### config.mk
export PLATFORM = ihp-sg13g2
export DESIGN_NAME = tx_frame_arbiter
export DESIGN_NICKNAME = d
export VERILOG_FILES = /design/src/rtl/tx_frame_arbiter_pkg.sv /design/src/rtl/tx_frame_arbiter_rr_pick.sv /design/src/rtl/tx_frame_arbiter.sv
export SDC_FILE = /design/constraint.sdc
export NUM_CORES = 1
export LEC_CHECK = 0
export BUFFER_PORTS_ARGS = -buffer_cell sg13g2_buf_4
export CAP_MARGIN = 0
export CORE_MARGIN = 22
export CORE_UTILIZATION = 49
export DETAILED_ROUTE_END_ITERATION = 10
export PLACE_DENSITY = 0.95
export SYNTH_ARGS = -nofsm -noshare
export SYNTH_HDL_FRONTEND = slang
export SYNTH_SLANG_ARGS = --single-unit
### constraint.sdc
create_clock -name clk -period 4.05 [get_ports clk]
set_input_delay 1.0125 -clock clk [delete_from_list [all_inputs] [get_ports clk]]
set_output_delay 1.0125 -clock clk [all_outputs]
set_load 0.02 [all_outputs]
### src/rtl/tx_frame_arbiter_pkg.sv
// ============================================================================
// Module   : tx_frame_arbiter_pkg
// Brief    : Shared encodings for the transmitter frame arbiter and its users.
// Revision : 1.0 - initial release
// ============================================================================
`default_nettype none

package tx_frame_arbiter_pkg;

    localparam logic [2:0] S_IDLE    = 3'd0;
    localparam logic [2:0] S_START   = 3'd1;
    localparam logic [2:0] S_WAIT_EN = 3'd2;
    localparam logic [2:0] S_BUSY    = 3'd3;
    localparam logic [2:0] S_GAP     = 3'd4;

    localparam logic [7:0] CMD_RD0 = 8'h80;
    localparam logic [7:0] CMD_RD1 = 8'h81;
    localparam logic [7:0] CMD_WR0 = 8'h00;
    localparam logic [7:0] CMD_WR1 = 8'h01;

    // Index width that stays at least one bit wide for tiny counts.
    function automatic int idx_width(input int n);
        return (n > 1) ? $clog2(n) : 1;
    endfunction

endpackage

`default_nettype wire

### src/rtl/tx_frame_arbiter_rr_pick.sv
// ============================================================================
// Module   : txarb_rr_pick
// Brief    : Combinational winner picker; round-robin from ptr+1, or fixed
//            lowest-index priority when TXARB_FIXED_PRIO_EN is defined.
// Revision : 1.0 - initial release
// ============================================================================
`default_nettype none

module txarb_rr_pick
    import tx_frame_arbiter_pkg::*;
#(
    parameter int N_REQ = 4,
    parameter int IDX_W = 2
) (
    input  logic [N_REQ-1:0] req,
    input  logic [IDX_W-1:0] ptr,
    output logic [N_REQ-1:0] winner,
    output logic [IDX_W-1:0] win_idx
);

    logic [IDX_W-1:0] w_start;
    logic [IDX_W-1:0] w_cand;
    logic             w_found;

`ifdef TXARB_FIXED_PRIO_EN
    // Starting the scan after the last index makes index 0 the top priority.
    logic w_unused_ptr;
    assign w_unused_ptr = ^ptr;
    assign w_start      = IDX_W'(N_REQ - 1);
`else
    assign w_start = ptr;
`endif

    always_comb begin
        w_found = 1'b0;
        w_cand  = '0;
        winner  = '0;
        win_idx = '0;
        for (int k = 1; k <= N_REQ; k++) begin
            w_cand = IDX_W'((int'(w_start) + k) % N_REQ);
            if (!w_found && req[w_cand]) begin
                w_found         = 1'b1;
                winner[w_cand]  = 1'b1;
                win_idx         = w_cand;
            end
        end
    end

endmodule

`default_nettype wire

### src/rtl/tx_frame_arbiter.sv
// ============================================================================
// Module   : tx_frame_arbiter
// Brief    : Shares one reply transmitter among N_REQ requesters; grants one,
//            latches its frame header, pulses start and routes data until the
//            frame ends plus a fixed gap. Option macro: TXARB_FIXED_PRIO_EN.
// Revision : 1.0 - initial release
// ============================================================================
`default_nettype none

module tx_frame_arbiter
    import tx_frame_arbiter_pkg::*;
#(
    parameter int N_REQ   = 4,
    parameter int GAP_CYC = 16
) (
    input  logic                  clk,
    input  logic                  rst,
    input  logic [N_REQ-1:0]      req,
    input  logic [8*N_REQ-1:0]    req_com,
    input  logic [8*N_REQ-1:0]    req_lbl,
    input  logic [16*N_REQ-1:0]   req_adr,
    input  logic [8*N_REQ-1:0]    req_dat,
    output logic [N_REQ-1:0]      gnt,
    output logic [N_REQ-1:0]      done,
    output logic [15:0]           rd_adr,
    output logic                  tx_st,
    output logic [7:0]            tx_com,
    output logic [7:0]            tx_lbl,
    output logic [15:0]           tx_adr,
    output logic [7:0]            tx_dat,
    input  logic                  tx_en,
    input  logic [15:0]           tx_rd_adr,
    output logic                  busy
);

    localparam int               c_IDX_W    = idx_width(N_REQ);
    localparam int               c_CNT_W    = idx_width(GAP_CYC);
    localparam logic [c_IDX_W-1:0] c_PTR_RST  = c_IDX_W'(N_REQ - 1);
    localparam logic [c_CNT_W-1:0] c_GAP_LAST = c_CNT_W'(GAP_CYC - 1);

    logic [2:0]          r_state;
    logic [c_IDX_W-1:0]  r_rr_ptr;
    logic [c_IDX_W-1:0]  r_win;
    logic [N_REQ-1:0]    r_gnt;
    logic [N_REQ-1:0]    r_done;
    logic                r_tx_st;
    logic [7:0]          r_tx_com;
    logic [7:0]          r_tx_lbl;
    logic [15:0]         r_tx_adr;
    logic [c_CNT_W-1:0]  r_gap_cnt;

    logic [N_REQ-1:0]    w_pick_onehot;
    logic [c_IDX_W-1:0]  w_pick_idx;

    txarb_rr_pick #(
        .N_REQ (N_REQ),
        .IDX_W (c_IDX_W)
    ) u_pick (
        .req     (req),
        .ptr     (r_rr_ptr),
        .winner  (w_pick_onehot),
        .win_idx (w_pick_idx)
    );

    always_ff @(posedge clk) begin
        if (rst) begin
            r_state   <= S_IDLE;
            r_rr_ptr  <= c_PTR_RST;
            r_win     <= '0;
            r_gnt     <= '0;
            r_done    <= '0;
            r_tx_st   <= 1'b0;
            r_tx_com  <= '0;
            r_tx_lbl  <= '0;
            r_tx_adr  <= '0;
            r_gap_cnt <= '0;
        end else begin
            r_tx_st <= 1'b0;
            r_done  <= '0;
            case (r_state)
                // A transmitter still running (e.g. after a reset) blocks new grants.
                S_IDLE: begin
                    if (|req && !tx_en) begin
                        r_gnt    <= w_pick_onehot;
                        r_win    <= w_pick_idx;
                        r_rr_ptr <= w_pick_idx;
                        r_tx_com <= req_com[8*w_pick_idx +: 8];
                        r_tx_lbl <= req_lbl[8*w_pick_idx +: 8];
                        r_tx_adr <= req_adr[16*w_pick_idx +: 16];
                        r_state  <= S_START;
                    end
                end
                S_START: begin
                    r_tx_st <= 1'b1;
                    r_state <= S_WAIT_EN;
                end
                S_WAIT_EN: begin
                    if (tx_en) begin
                        r_state <= S_BUSY;
                    end
                end
                S_BUSY: begin
                    if (!tx_en) begin
                        r_done    <= r_gnt;
                        r_gnt     <= '0;
                        r_gap_cnt <= '0;
                        r_state   <= S_GAP;
                    end
                end
                S_GAP: begin
                    if (r_gap_cnt == c_GAP_LAST) begin
                        r_state <= S_IDLE;
                    end else begin
                        r_gap_cnt <= r_gap_cnt + 1'b1;
                    end
                end
                default: r_state <= S_IDLE;
            endcase
        end
    end

    assign gnt    = r_gnt;
    assign done   = r_done;
    assign tx_st  = r_tx_st;
    assign tx_com = r_tx_com;
    assign tx_lbl = r_tx_lbl;
    assign tx_adr = r_tx_adr;
    assign rd_adr = tx_rd_adr;
    assign tx_dat = (|r_gnt) ? req_dat[8*r_win +: 8] : 8'h00;
    assign busy   = (r_state != S_IDLE);

endmodule

`default_nettype wire
Word level (Yosys, flattened, before mapping)
Cells that the tools add are included.
{"block": "classes", "n_addsub": 5, "muxes": 39, "bitwise_logic": 4, "mul": 0, "div_mod_pow": 0, "n_eq_ne": 10, "n_reduce_logical": 23, "n_lt_le_gt_ge": 8, "shifts": 4}
{"operator": "$shiftx 32x6->8", "n": 3}
{"operator": "$shiftx 64x7->16", "n": 1}
{"operator": "$mux 4", "n": 7}
{"operator": "$pmux 4 s2", "n": 2}
{"operator": "$pmux 3 s5", "n": 1}
{"operator": "$lt 2x3->1 const B", "n": 4}
{"operator": "$mux 1", "n": 12}
{"operator": "$mux 3", "n": 4}
{"operator": "$or 4x4->4", "n": 3}
{"operator": "$ne 2x2->1 const B", "n": 5}
{"operator": "$bmux 1 s2", "n": 4}
{"operator": "$demux 1 s2", "n": 4}
{"operator": "$ge 2x1->1 const B", "n": 4}
{"operator": "$logic_and 1x1->1", "n": 8}
{"operator": "$mux 2", "n": 4}
{"operator": "$mux 8", "n": 1}
{"operator": "$reduce_or 4->1", "n": 2}
{"operator": "$eq 3x2->1 const B", "n": 2}
{"operator": "$reduce_and 3->1", "n": 2}
{"operator": "$add 2x1->2 const B", "n": 2}
{"operator": "$add 2x2->2 const B", "n": 2}
{"operator": "$add 4x1->4 const B", "n": 1}
{"operator": "$eq 4x4->1 const B", "n": 1}
{"operator": "$logic_not 1->1", "n": 4}
{"operator": "9 further kinds", "n": 10}
{"block": "totals", "word_cells": 103, "latchBits": 0, "rom_bits": 0, "ramBits": 0, "out_inout_bits": 66, "inputBits": 183, "reg_bits": 52, "memories": 0}

Logic depth before layout (Yosys ltp)
Gate-level depths: netlist of run 1.
{"block": "logic_depth", "ltp_word": 15, "mapped_depth": 8, "mapped_depth_nobuf": 5}

Hierarchy
A second synthesis of run 1 with hierarchy kept.
{"block": "hier_totals", "hier_cells": 343, "area_unflattened_um2": 6359.4}
{"module": "tx_frame_arbiter", "area_per_inst_um2": 6029.3, "n_inst": 1, "seq_area_each_um2": 2547.4, "cells_each": 306}
{"module": "txarb_rr_pick", "area_per_inst_um2": 330.2, "n_inst": 1, "seq_area_each_um2": 0.0, "cells_each": 37}

Least setup slack after synthesis of run 1
OpenSTA, ideal clock, no wires.
{"block": "synth_timing", "path_kind": "input to output", "start": "in req_dat[16]", "end": "out tx_dat[0]", "arrival_time_ps": 1344, "stages": 2, "n_path_buf": 0, "t_required_ps": 3038, "setup_slack_ps": 1693, "cell_sequence": "mux4_1 nor2b_1"}
{"block": "synth_via", "elab_chain_cells": 2}
{"element": "start, declared", "line_no": "tx_frame_arbiter.sv:22", "text": "input logic [8*N_REQ-1:0] req_dat,"}
{"element": "$shiftx 32x6->8", "line_no": "tx_frame_arbiter.sv:129", "text": "assign tx_dat = (|r_gnt) ? req_dat[8*r_win +: 8] : 8'h00;"}
{"element": "$mux 8", "line_no": "tx_frame_arbiter.sv:129"}
{"element": "end, declared", "line_no": "tx_frame_arbiter.sv:30", "text": "output logic [7:0] tx_dat,"}
Every way passes these cells.

Final worst setup path of run 1
{"block": "layout_timing", "start": "in req[3]", "end": "reg r_tx_com[1], in the netlist tx_com[1]"}
{"block": "layout_via", "elab_chain_cells": 13, "word_cells_on_any_way": 25, "cone_classes": "1 x shift; 15 x mux; 9 x reduce/logical"}
{"element": "start, declared", "line_no": "tx_frame_arbiter.sv:18", "text": "input logic [N_REQ-1:0] req,"}
{"element": "$bmux 1 s2", "line_no": "tx_frame_arbiter_rr_pick.sv:41", "text": "if (!w_found && req[w_cand]) begin"}
{"element": "$mux 1 (implied by the code)", "line_no": "tx_frame_arbiter_rr_pick.sv:41"}
{"element": "$mux 1", "line_no": "tx_frame_arbiter_rr_pick.sv:41"}
{"element": "$logic_not 1->1", "line_no": "tx_frame_arbiter_rr_pick.sv:41"}
{"element": "$logic_and 1x1->1", "line_no": "tx_frame_arbiter_rr_pick.sv:41"}
{"element": "$mux 1", "line_no": "tx_frame_arbiter_rr_pick.sv:41"}
{"element": "$logic_not 1->1", "line_no": "tx_frame_arbiter_rr_pick.sv:41"}
{"element": "$logic_and 1x1->1", "line_no": "tx_frame_arbiter_rr_pick.sv:41"}
{"element": "$mux 1", "line_no": "tx_frame_arbiter_rr_pick.sv:41"}
{"element": "$logic_not 1->1", "line_no": "tx_frame_arbiter_rr_pick.sv:41"}
{"element": "$logic_and 1x1->1", "line_no": "tx_frame_arbiter_rr_pick.sv:41"}
{"element": "$mux 2", "line_no": "tx_frame_arbiter_rr_pick.sv:41"}
{"element": "$shiftx 32x6->8", "line_no": "tx_frame_arbiter.sv:87", "text": "r_tx_com <= req_com[8*w_pick_idx +: 8];"}
{"element": "end signal, assigned", "line_no": "tx_frame_arbiter.sv:87"}
{"element": "end, declared", "line_no": "tx_frame_arbiter.sv:47", "text": "logic [7:0] r_tx_com;"}
Parallel ways exist; a longest one is shown, timed or not. The select of a mux whose other input is x is not followed.
A chain may end at the register's enable or synchronous reset.

==> run metrics, run 1 <==
status=finished, final reports clean; vias in the first global route=3,372; global-route wire length before repair=26.5 mm; cell count after synthesis=299; Die Ht=157 um; clk root buf=buf_4; RSZ-0062 raised after global routing=no; share of cells above drive strength 1=40.6%; vias per cell=5.35; most common cell after layout, fill and taps aside=buf_4; Req. time, crit path=4170 ps; share of the synthesized area in the top cell type=40.9%; deepest clock path buffer count=2; DR pass1 iterations=5; cts repair resizes=0; Syn. warnings=1; Max stage delay on crit path=320 ps; Mapped Area=6230 um2; final WL=18.4 mm; drt drc=0; initial DRC count=183; Critical Path Fanout Max=8; die width=157 um; slew margin rel.=71.1%; total CTS buffers=9; Worst Hold Class=flop to flop; Leakage=268 nW; routability cong.=0.646; Final Hold Violating Endpoints=0; Top Ports=249; Max Freq=0.397 GHz; synth top area cells=dfrbpq_1 41%, mux4_1 24%, a21o_1 6.7%; Sink Count=52; Worst-path clk slew=50 ps; Cell variety after synth=29; final core occ=77.7%; Crit. End Element=flop; area grow syn2layout=53.5%; initial antenna violation count=0; DP HPWL=16.2 mm; syn avg cell area=20.8 um2; Diodes inserted=0; Starting Density=50.6%; Hold Path Depth=2; pre-CTS setup slack=1290 ps; Tmin final=2520 ps; Avg WL per Cell=32.5 um; Final Cycle Share=62.2%; DR vias=3,036; Nets=748; All-Layer GR Usage=10.0%; CTS tree=done; floorplan row count=29; Worst EP arrival=2640 ps; largest net degree at the start of global routing=9; sequential area share after synthesis=40.9%; Port Buffers=216; Slowest-stage cell, CP=buf_1; total of max-cap violations=0; Clock Skew=8.20 ps; Max VDD drop=1.18 mV; PD cells=144 nW/um2; Post-CTS Setup Repair Bufs=0; clock latency on the worst-skew pair=230 ps; # H-tree levels=3; dominant cell type by area after synthesis=dfrbpq_1; most frequent cells in the layout=225 x buf_4, 52 x dfrbpq_1, 52 x tiehi, 40 x mux4_1, 38 x and2_1; Core Region=12,300 um2; kind of critical path=input port to flop; critical path, cell by cell=buf_4 -> buf_1 -> nor2b_2 -> o21ai_1 -> nand3_1 -> buf_1 -> buf_1 -> mux4_1 -> a21o_1; pins over their fanout limit=0; n_taps=0; Final Slew Violations=0; gr ovfl total=0; cts hold-fix bufs=0; Yosys reg bits=52; post-route ant nets=0; Top cell by count, worst path=buf_1; Final Setup Violations=0; FF-to-FF path depth=8; Final TNS setup=0 ps; full die area=24,600 um2; Worst-Margin Slew=724 ps; setup ws final=1530 ps; Critical Path Source Type=input port
## critical path: cells and delay by family
| kind | cells | cell delay (ps) |
|---|---|---|
| simple gates | 2 | 310 |
| mux | 1 | 310 |
| compound gates | 2 | 200 |
| buf+inv | 4 | 800 |
## path summary, 6_finish.rpt
path               startpoint          to  slack [ps]
setup / recovery       req[3]   tx_com[1]        1530
hold / removal     r_state[0]       tx_st         310
setup reg to reg  r_rr_ptr[1]  tx_adr[14]        2260
hold reg to reg    r_state[0]       tx_st         310
## where the power goes
part           total, W  internal (W)  switching, W
clock network  0.000194     0.0000850      0.000109
logic          0.000422      0.000264      0.000158
registers      0.000765      0.000747     0.0000176
## per-layer routing
layer,vias up,GRT usage [%],routed length (um)
Metal1,1637,-,-
Metal2,1326,24.7,9370
Metal3,73,16.1,8510
Metal4,0,0.436,515
Metal5,-,0,0
## kinds of logic (layout without fill, tap and decap cells)
| kind of cell | after synthesis | after routing | share of synthesized area, % |
|---|---|---|---|
| other | 1 | 52 | 0.116 |
| muxes | 40 | 40 | 24.5 |
| buffers and inverters | 44 | 261 | 8.77 |
| AOI/OAI and AO/OA | 57 | 57 | 10.2 |
| DFF | 52 | 52 | 40.9 |
| and+or+nand+nor | 105 | 105 | 15.5 |
## Yosys cell counts
library cell	count
a21oi_1	13
inv_1	5
a22oi_1	1
tiehi	1
nand3b_1	1
buf_8	6
nor3_2	1
and2_1	38
buf_2	5
or2_1	3
buf_1	23
nor2_1	16
nand4_1	3
nor2_2	2
nor2b_1	11
o21ai_1	10
nor3_1	1
a21o_1	33
nand2b_1	6
nand3_1	9
nand2_1	5
or3_1	2
nor2b_2	1
nor4_1	5
nor4_2	1
buf_4	2
buf_16	3
dfrbpq_1	52
mux4_1	40
## layout make-up
class	instances	area (um2)
inverter	5	27.2
multi-input combinational	202	3130
timing repair buffer	243	3330
tie	52	377
sequential	52	2550
clock inverter	4	21.8
fill	471	2750
clock buffer	9	131
## through the flow
step	hold slack [ps]	cells	power (W)	instance area (um2)
3_3_place_gp	296	554	0.00118	9410
5_1_grt	336	567	0.00143	9570
4_1_cts	321	567	0.00139	9570
6_report	314	567	0.00138	9570
2_1_floorplan	273	350	0.00104	6600
3_5_place_dp	306	554	0.00120	9410
## state kept, by name, indices dropped and copies added, names as in the netlist
name,cells
gnt,4
r_win,2
tx_st,1
r_state,3
r_rr_ptr,2
tx_com,8
tx_adr,16
r_gap_cnt,4
tx_lbl,8
done,4
No activity file was read; power rests on OpenSTA's default activity.
==> run 2, diff against run 1 <==
- CORE_UTILIZATION: 49 -> 41
- PLACE_DENSITY: 0.95 -> 0.9
- clock period: 4.05 -> 2 ns (I/O delays scaled with it)
==> run metrics, run 2 (synthesis gave the netlist of run 1 again) <==
Internal Power=0.00222 W (+100%); clock latency on the worst-skew pair=230 ps (about the same); slew margin rel.=87.1% (+16 points); Metal3 WL post-DR=7.61 mm (-11%); drt drc=0 (unchanged); Critical Path Source Type=flop; Slowest-stage cell, CP=buf_2; DR vias=3,047 (+0.36%); Avg WL per Cell=31.7 um (-2.5%); status=finished, final reports clean; RSZ-0062 raised after global routing=no; Post-Place Cells=559 (+0.90%); critical path, cell by cell=buf_2 -> mux4_1 -> nor2b_1 -> buf_4; Final Setup Violations=0 (unchanged); area grow syn2layout=54.4%; WL Metal4=331 um (-36%); global-route wire length before repair=26.5 mm (about the same); Starting Density=41.9% (-8.7 points); Port Buffers=216 (unchanged); Psw=0.000573 W (+100%); DP HPWL=16.1 mm (-0.13%); Worst-Margin Slew=325 ps (-400 ps); full die area=28,000 um2 (+14%); non-filler cells, final=572 (+0.88%); Top Ports=249 (unchanged); Req. time, crit path=1500 ps (-2670 ps); Post-CTS Setup Repair Bufs=0 (unchanged); Worst Hold Class=flop to flop; floorplan row count=32 (+10%); Max stage delay on crit path=210 ps (-110 ps); Reg power frac=55.3% (about the same); post-route ant nets=0 (unchanged); pins over their fanout limit=0 (unchanged); Clock power frac=14.1% (about the same); Nets=753 (+0.67%); wl on Metal2=10.2 mm (+8.4%); kind of critical path=flop to primary output; gr ovfl total=0 (unchanged); Leakage=416 nW (+55%); final WL=18.1 mm (-1.6%); share of cells above drive strength 1=42.1% (+1.6 points); Final TNS setup=0 ps (unchanged); vias per cell=5.33 (-0.51%); Area after DPL=9470 um2 (+0.60%); Gate power share=30.6% (about the same); CTS tree=done; cts repair resizes=0 (unchanged); largest net degree at the start of global routing=9 (unchanged); routability cong.=0.641 (-0.74%); die width=167 um (+6.7%); most common cell after layout, fill and taps aside=buf_4; clk root buf=buf_4; Hold Path Depth=2 (unchanged); initial DRC count=219 (+20%); FF-to-FF path depth=7 (-1); Final Slew Violations=0 (unchanged); DR pass1 iterations=4 (-1); PD cells=291 nW/um2 (+100%); Sw Share=20.5% (-0.13 points); Diodes inserted=0 (unchanged); most frequent cells in the layout=225 x buf_4, 52 x dfrbpq_1, 52 x tiehi, 40 x mux4_1, 38 x and2_1; Sink Count=52 (unchanged); All-Layer GR Usage=8.58% (-1.5 points); final instance area=9620 um2 (+0.59%); Worst-path clk slew=50 ps (about the same); total of max-cap violations=0 (unchanged); Max Freq=0.624 GHz; total CTS buffers=9 (unchanged); deepest clock path buffer count=2 (unchanged); Final Hold Violating Endpoints=0 (unchanged); Core Region=14,900 um2 (+21%); Crit. End Element=primary output; Clock Skew=6.51 ps (-1.69 ps); Final Cycle Share=80.2%; cts hold-fix bufs=0 (unchanged); Die Ht=167 um (+6.7%); Max VDD drop=4.15 mV (+250%); n_taps=0 (unchanged); Worst EP arrival=1100 ps (-1540 ps); # H-tree levels=3 (unchanged); Critical Path Fanout Max=8 (unchanged); Tmin final=1600 ps; initial antenna violation count=0 (unchanged); Tot Pwr=0.00280 W (+100%); vias in the first global route=3,257 (-3.4%); max reg flops=16 (unchanged)
==> run 2: changes by cell type in the layout (fill, tap and decap cells not counted), sizes merged <==
cell	change
buf	+5
==> run 2: path summary, 6_finish.rpt <==
path	from	end	slack, ps
min	r_win[1]	r_win[1]	310
max	r_win[0]	tx_dat[5]	400
min reg2reg	r_win[1]	r_win[1]	310
max reg2reg	r_state[1]	tx_com[5]	480
==> run 2: critical path: cells and delay by family, from the launching register on <==
family                 cells  cell delay (ps)
buffers and inverters      2              350
DFF                        1              190
muxes                      1              210
and+or+nand+nor            1              130
==> run 2: cell type report <==
type	count	area (um2)
Clock buffer	9	131
Clock inverter	4	21.8
Fill cell	708	5240
Inverter	5	27.2
Multi-Input combinational cell	202	3130
Sequential cell	52	2550
Tie cell	52	377
Timing Repair Buffer	248	3390
==> run 2: power by group through the flow <==
stage	clock network (W)	logic [W]	registers [W]
4_1_cts	0.000419	0.000860	0.00155
2_1_floorplan	0	0.000508	0.00160
3_3_place_gp	0	0.000836	0.00156
6_report	0.000395	0.000855	0.00155
5_1_grt	0.000449	0.000905	0.00155
3_5_place_dp	0	0.000858	0.00157
==> run 2: per-layer routing <==
layer / part of all wire (%) / track usage [%] / vias to the layer above
Metal1: - / - / 1651
Metal2: 56 / 22.8 / 1333
Metal3: 42 / 12.7 / 63
Metal4: 1.8 / 0.0483 / 0
Metal5: 0 / 0 / -
==> run 2: stage by stage <==
step	utilization (%)	hold WS, ps	setup slack (ps)
2_1_floorplan	-	273	506
3_3_place_gp	63.7	284	272
3_5_place_dp	63.7	301	205
4_1_cts	64.7	318	367
5_1_grt	64.7	333	304
6_report	64.7	314	396
==> run 3, diff against run 2 <==
- clock period: 2 -> 1.3 ns (I/O delays scaled with it)
==> run metrics, run 3 (synthesis gave the netlist of run 1 again) <==
status=finished, final reports clean; max reg flops=16 (unchanged); global-route wire length before repair=27.8 mm (+5.0%); Die Ht=167 um (unchanged); kind of critical path=flop to primary output; DR vias=3,227 (+5.9%); initial DRC count=164 (-25%); Leakage=390 nW (-6.2%); Req. time, crit path=980 ps (-520 ps); Final Setup Violations=0 (unchanged); die width=167 um (unchanged); full die area=28,000 um2 (unchanged); # H-tree levels=3 (unchanged); Starting Density=41.9% (unchanged); initial antenna violation count=0 (unchanged); RSZ-0062 raised after global routing=yes; Bufs and invs on worst path=2 (unchanged); n_taps=0 (unchanged); Worst Hold Class=input port to flop; Area after DPL=9900 um2 (+4.6%); Clock power frac=14.0% (about the same); Nets=780 (+3.6%); Worst-path clk slew=60 ps (about the same); final core occ=68.7% (+3.9 points); min-delay src=rst; largest net degree at the start of global routing=9 (unchanged); area grow syn2layout=63.8%; Tot Pwr=0.00452 W (+61%); Psw=0.000948 W (+65%); wl on Metal2=10.9 mm (+6.9%); Worst-Margin Slew=233 ps (-91.7 ps); pins over their fanout limit=0 (unchanged); Slowest-stage cell, CP=dfrbpq_2; Tmin final=1270 ps; Critical path origin=r_win[0]; drt drc=0 (unchanged); Port Buffers=216 (unchanged); family with the most delay on the worst path=flip-flops; total CTS buffers=9 (unchanged); Sw Share=21.0% (+0.51 points); PD cells=443 nW/um2 (+52%); Final Slew Violations=0 (unchanged); clock latency on the worst-skew pair=240 ps (about the same); Critical Path Fanout Max=8 (unchanged); DP HPWL=16.8 mm (+4.1%); Clock Skew=9.83 ps (+3.33 ps); Reg2Reg Launch Point=r_rr_ptr[0]; Final Hold Violating Endpoints=0 (unchanged); Metal3 WL post-DR=8.13 mm (+6.8%); Internal Power=0.00357 W (+60%); DR pass1 iterations=5 (+1); share of cells above drive strength 1=44.6% (+2.4 points); Crit. End Element=primary output; All-Layer GR Usage=9.14% (+0.55 points); total of max-cap violations=0 (unchanged); Worst EP arrival=950 ps (-150 ps); Reg power frac=52.7% (-2.6 points); CTS tree=done; Diodes inserted=0 (unchanged); floorplan row count=32 (unchanged); Max Freq=0.787 GHz; Core Region=14,900 um2 (unchanged); Top Ports=249 (unchanged); Critical Path Source Type=flop; clk root buf=buf_4; slew margin rel.=90.7% (+3.7 points); deepest clock path buffer count=2 (unchanged); Final Cycle Share=97.7%; gr ovfl total=0 (unchanged); critical path, cell by cell=buf_16 -> mux4_1 -> nor2b_1 -> buf_4; Sink Count=52 (unchanged); most frequent cells in the layout=228 x buf_4, 52 x tiehi, 50 x dfrbpq_1, 40 x mux4_1, 38 x and2_1; final WL=19.5 mm (+7.5%); WL Metal4=456 um (+38%); routability cong.=0.634 (-1.1%); final instance area=10,200 um2 (+6.1%); vias per cell=5.39 (+1.1%); most common cell after layout, fill and taps aside=buf_4; post-route ant nets=0 (unchanged); Max VDD drop=8.45 mV (+100%); vias in the first global route=3,500 (+7.5%); Gate power share=33.3% (+2.7 points); Max stage delay on crit path=210 ps (about the same); Avg WL per Cell=32.5 um (+2.6%); cts hold-fix bufs=0 (unchanged)
==> run 3: changes by cell type in the layout (fill, tap and decap cells not counted) <==
| cell | previous run | this run |
|---|---|---|
| nor2b_2 | 1 | 5 |
| buf_16 | 0 | 4 |
| buf_4 | 225 | 228 |
| buf_8 | 0 | 12 |
| dfrbpq_1 | 52 | 50 |
| dfrbpq_2 | 0 | 2 |
| buf_2 | 11 | 12 |
| buf_1 | 21 | 28 |
| nor2b_1 | 11 | 7 |
==> run 3: through the flow <==
| step | setup TNS, ps | setup WS [ps] | cells | hold WS [ps] |
|---|---|---|---|---|
| CTS | -8.14 | -4.61 | 597 | 241 |
| finish | 0 | 29.7 | 599 | 259 |
| floorplan | 0 | 5.10 | 350 | 273 |
| global route | -377 | -29.8 | 599 | 237 |
| global placement | -1760 | -69.4 | 583 | 286 |
| detailed placement | -2290 | -106 | 583 | 296 |
==> run 3: worst reg2reg max path: stages (launching register included) <==
cell and delay (ps):
dfrbpq_2 210, nand2b_1 110, a21o_1 140, nand3_1 80, buf_8 120, buf_1 120
mux4_1 250, a21o_1 120
==> run 3: timing repair <==
action | in CTS | in global routing
gates resized for setup | 4 | 14
setup buffers | 1 | 2
endpoints found under the setup margin | 14 | 39
pin swaps | 0 | 4
==> run 3: worst paths after layout <==
path,to,slack [ps],cells after the start
worst min-delay path,r_state[2],260,2
worst min register to register,done[0],310,1
worst max-delay path,tx_dat[3],30,4
worst max register to register,tx_adr[9],40,7
==> run 3: layer usage <==
layer	GRT usage [%]	share of wire [%]	up-vias
Metal2	23.5	56	1463
Metal3	14.0	42	56
Metal4	0.242	2.3	0
Metal5	0	0	-
Metal1	-	-	1708
==> run 3: layout make-up <==
cell class                      count  area, um2
Fill cell                         692       4660
Timing Repair Buffer              275       3960
Multi-Input combinational cell    202       3140
Sequential cell                    52       2550
Tie cell                           52        377
Clock buffer                        9        131
Inverter                            5       27.2
Clock inverter                      4       21.8
==> run 3: power groups by stage <==
stage                     sequential, W  combinational (W)  clock [W]
after detailed placement        0.00241            0.00145          0
after floorplan                 0.00246           0.000789          0
after CTS                       0.00238            0.00146   0.000666
final                           0.00238            0.00151   0.000631
after global routing            0.00239            0.00159   0.000710
after global placement          0.00240            0.00141          0
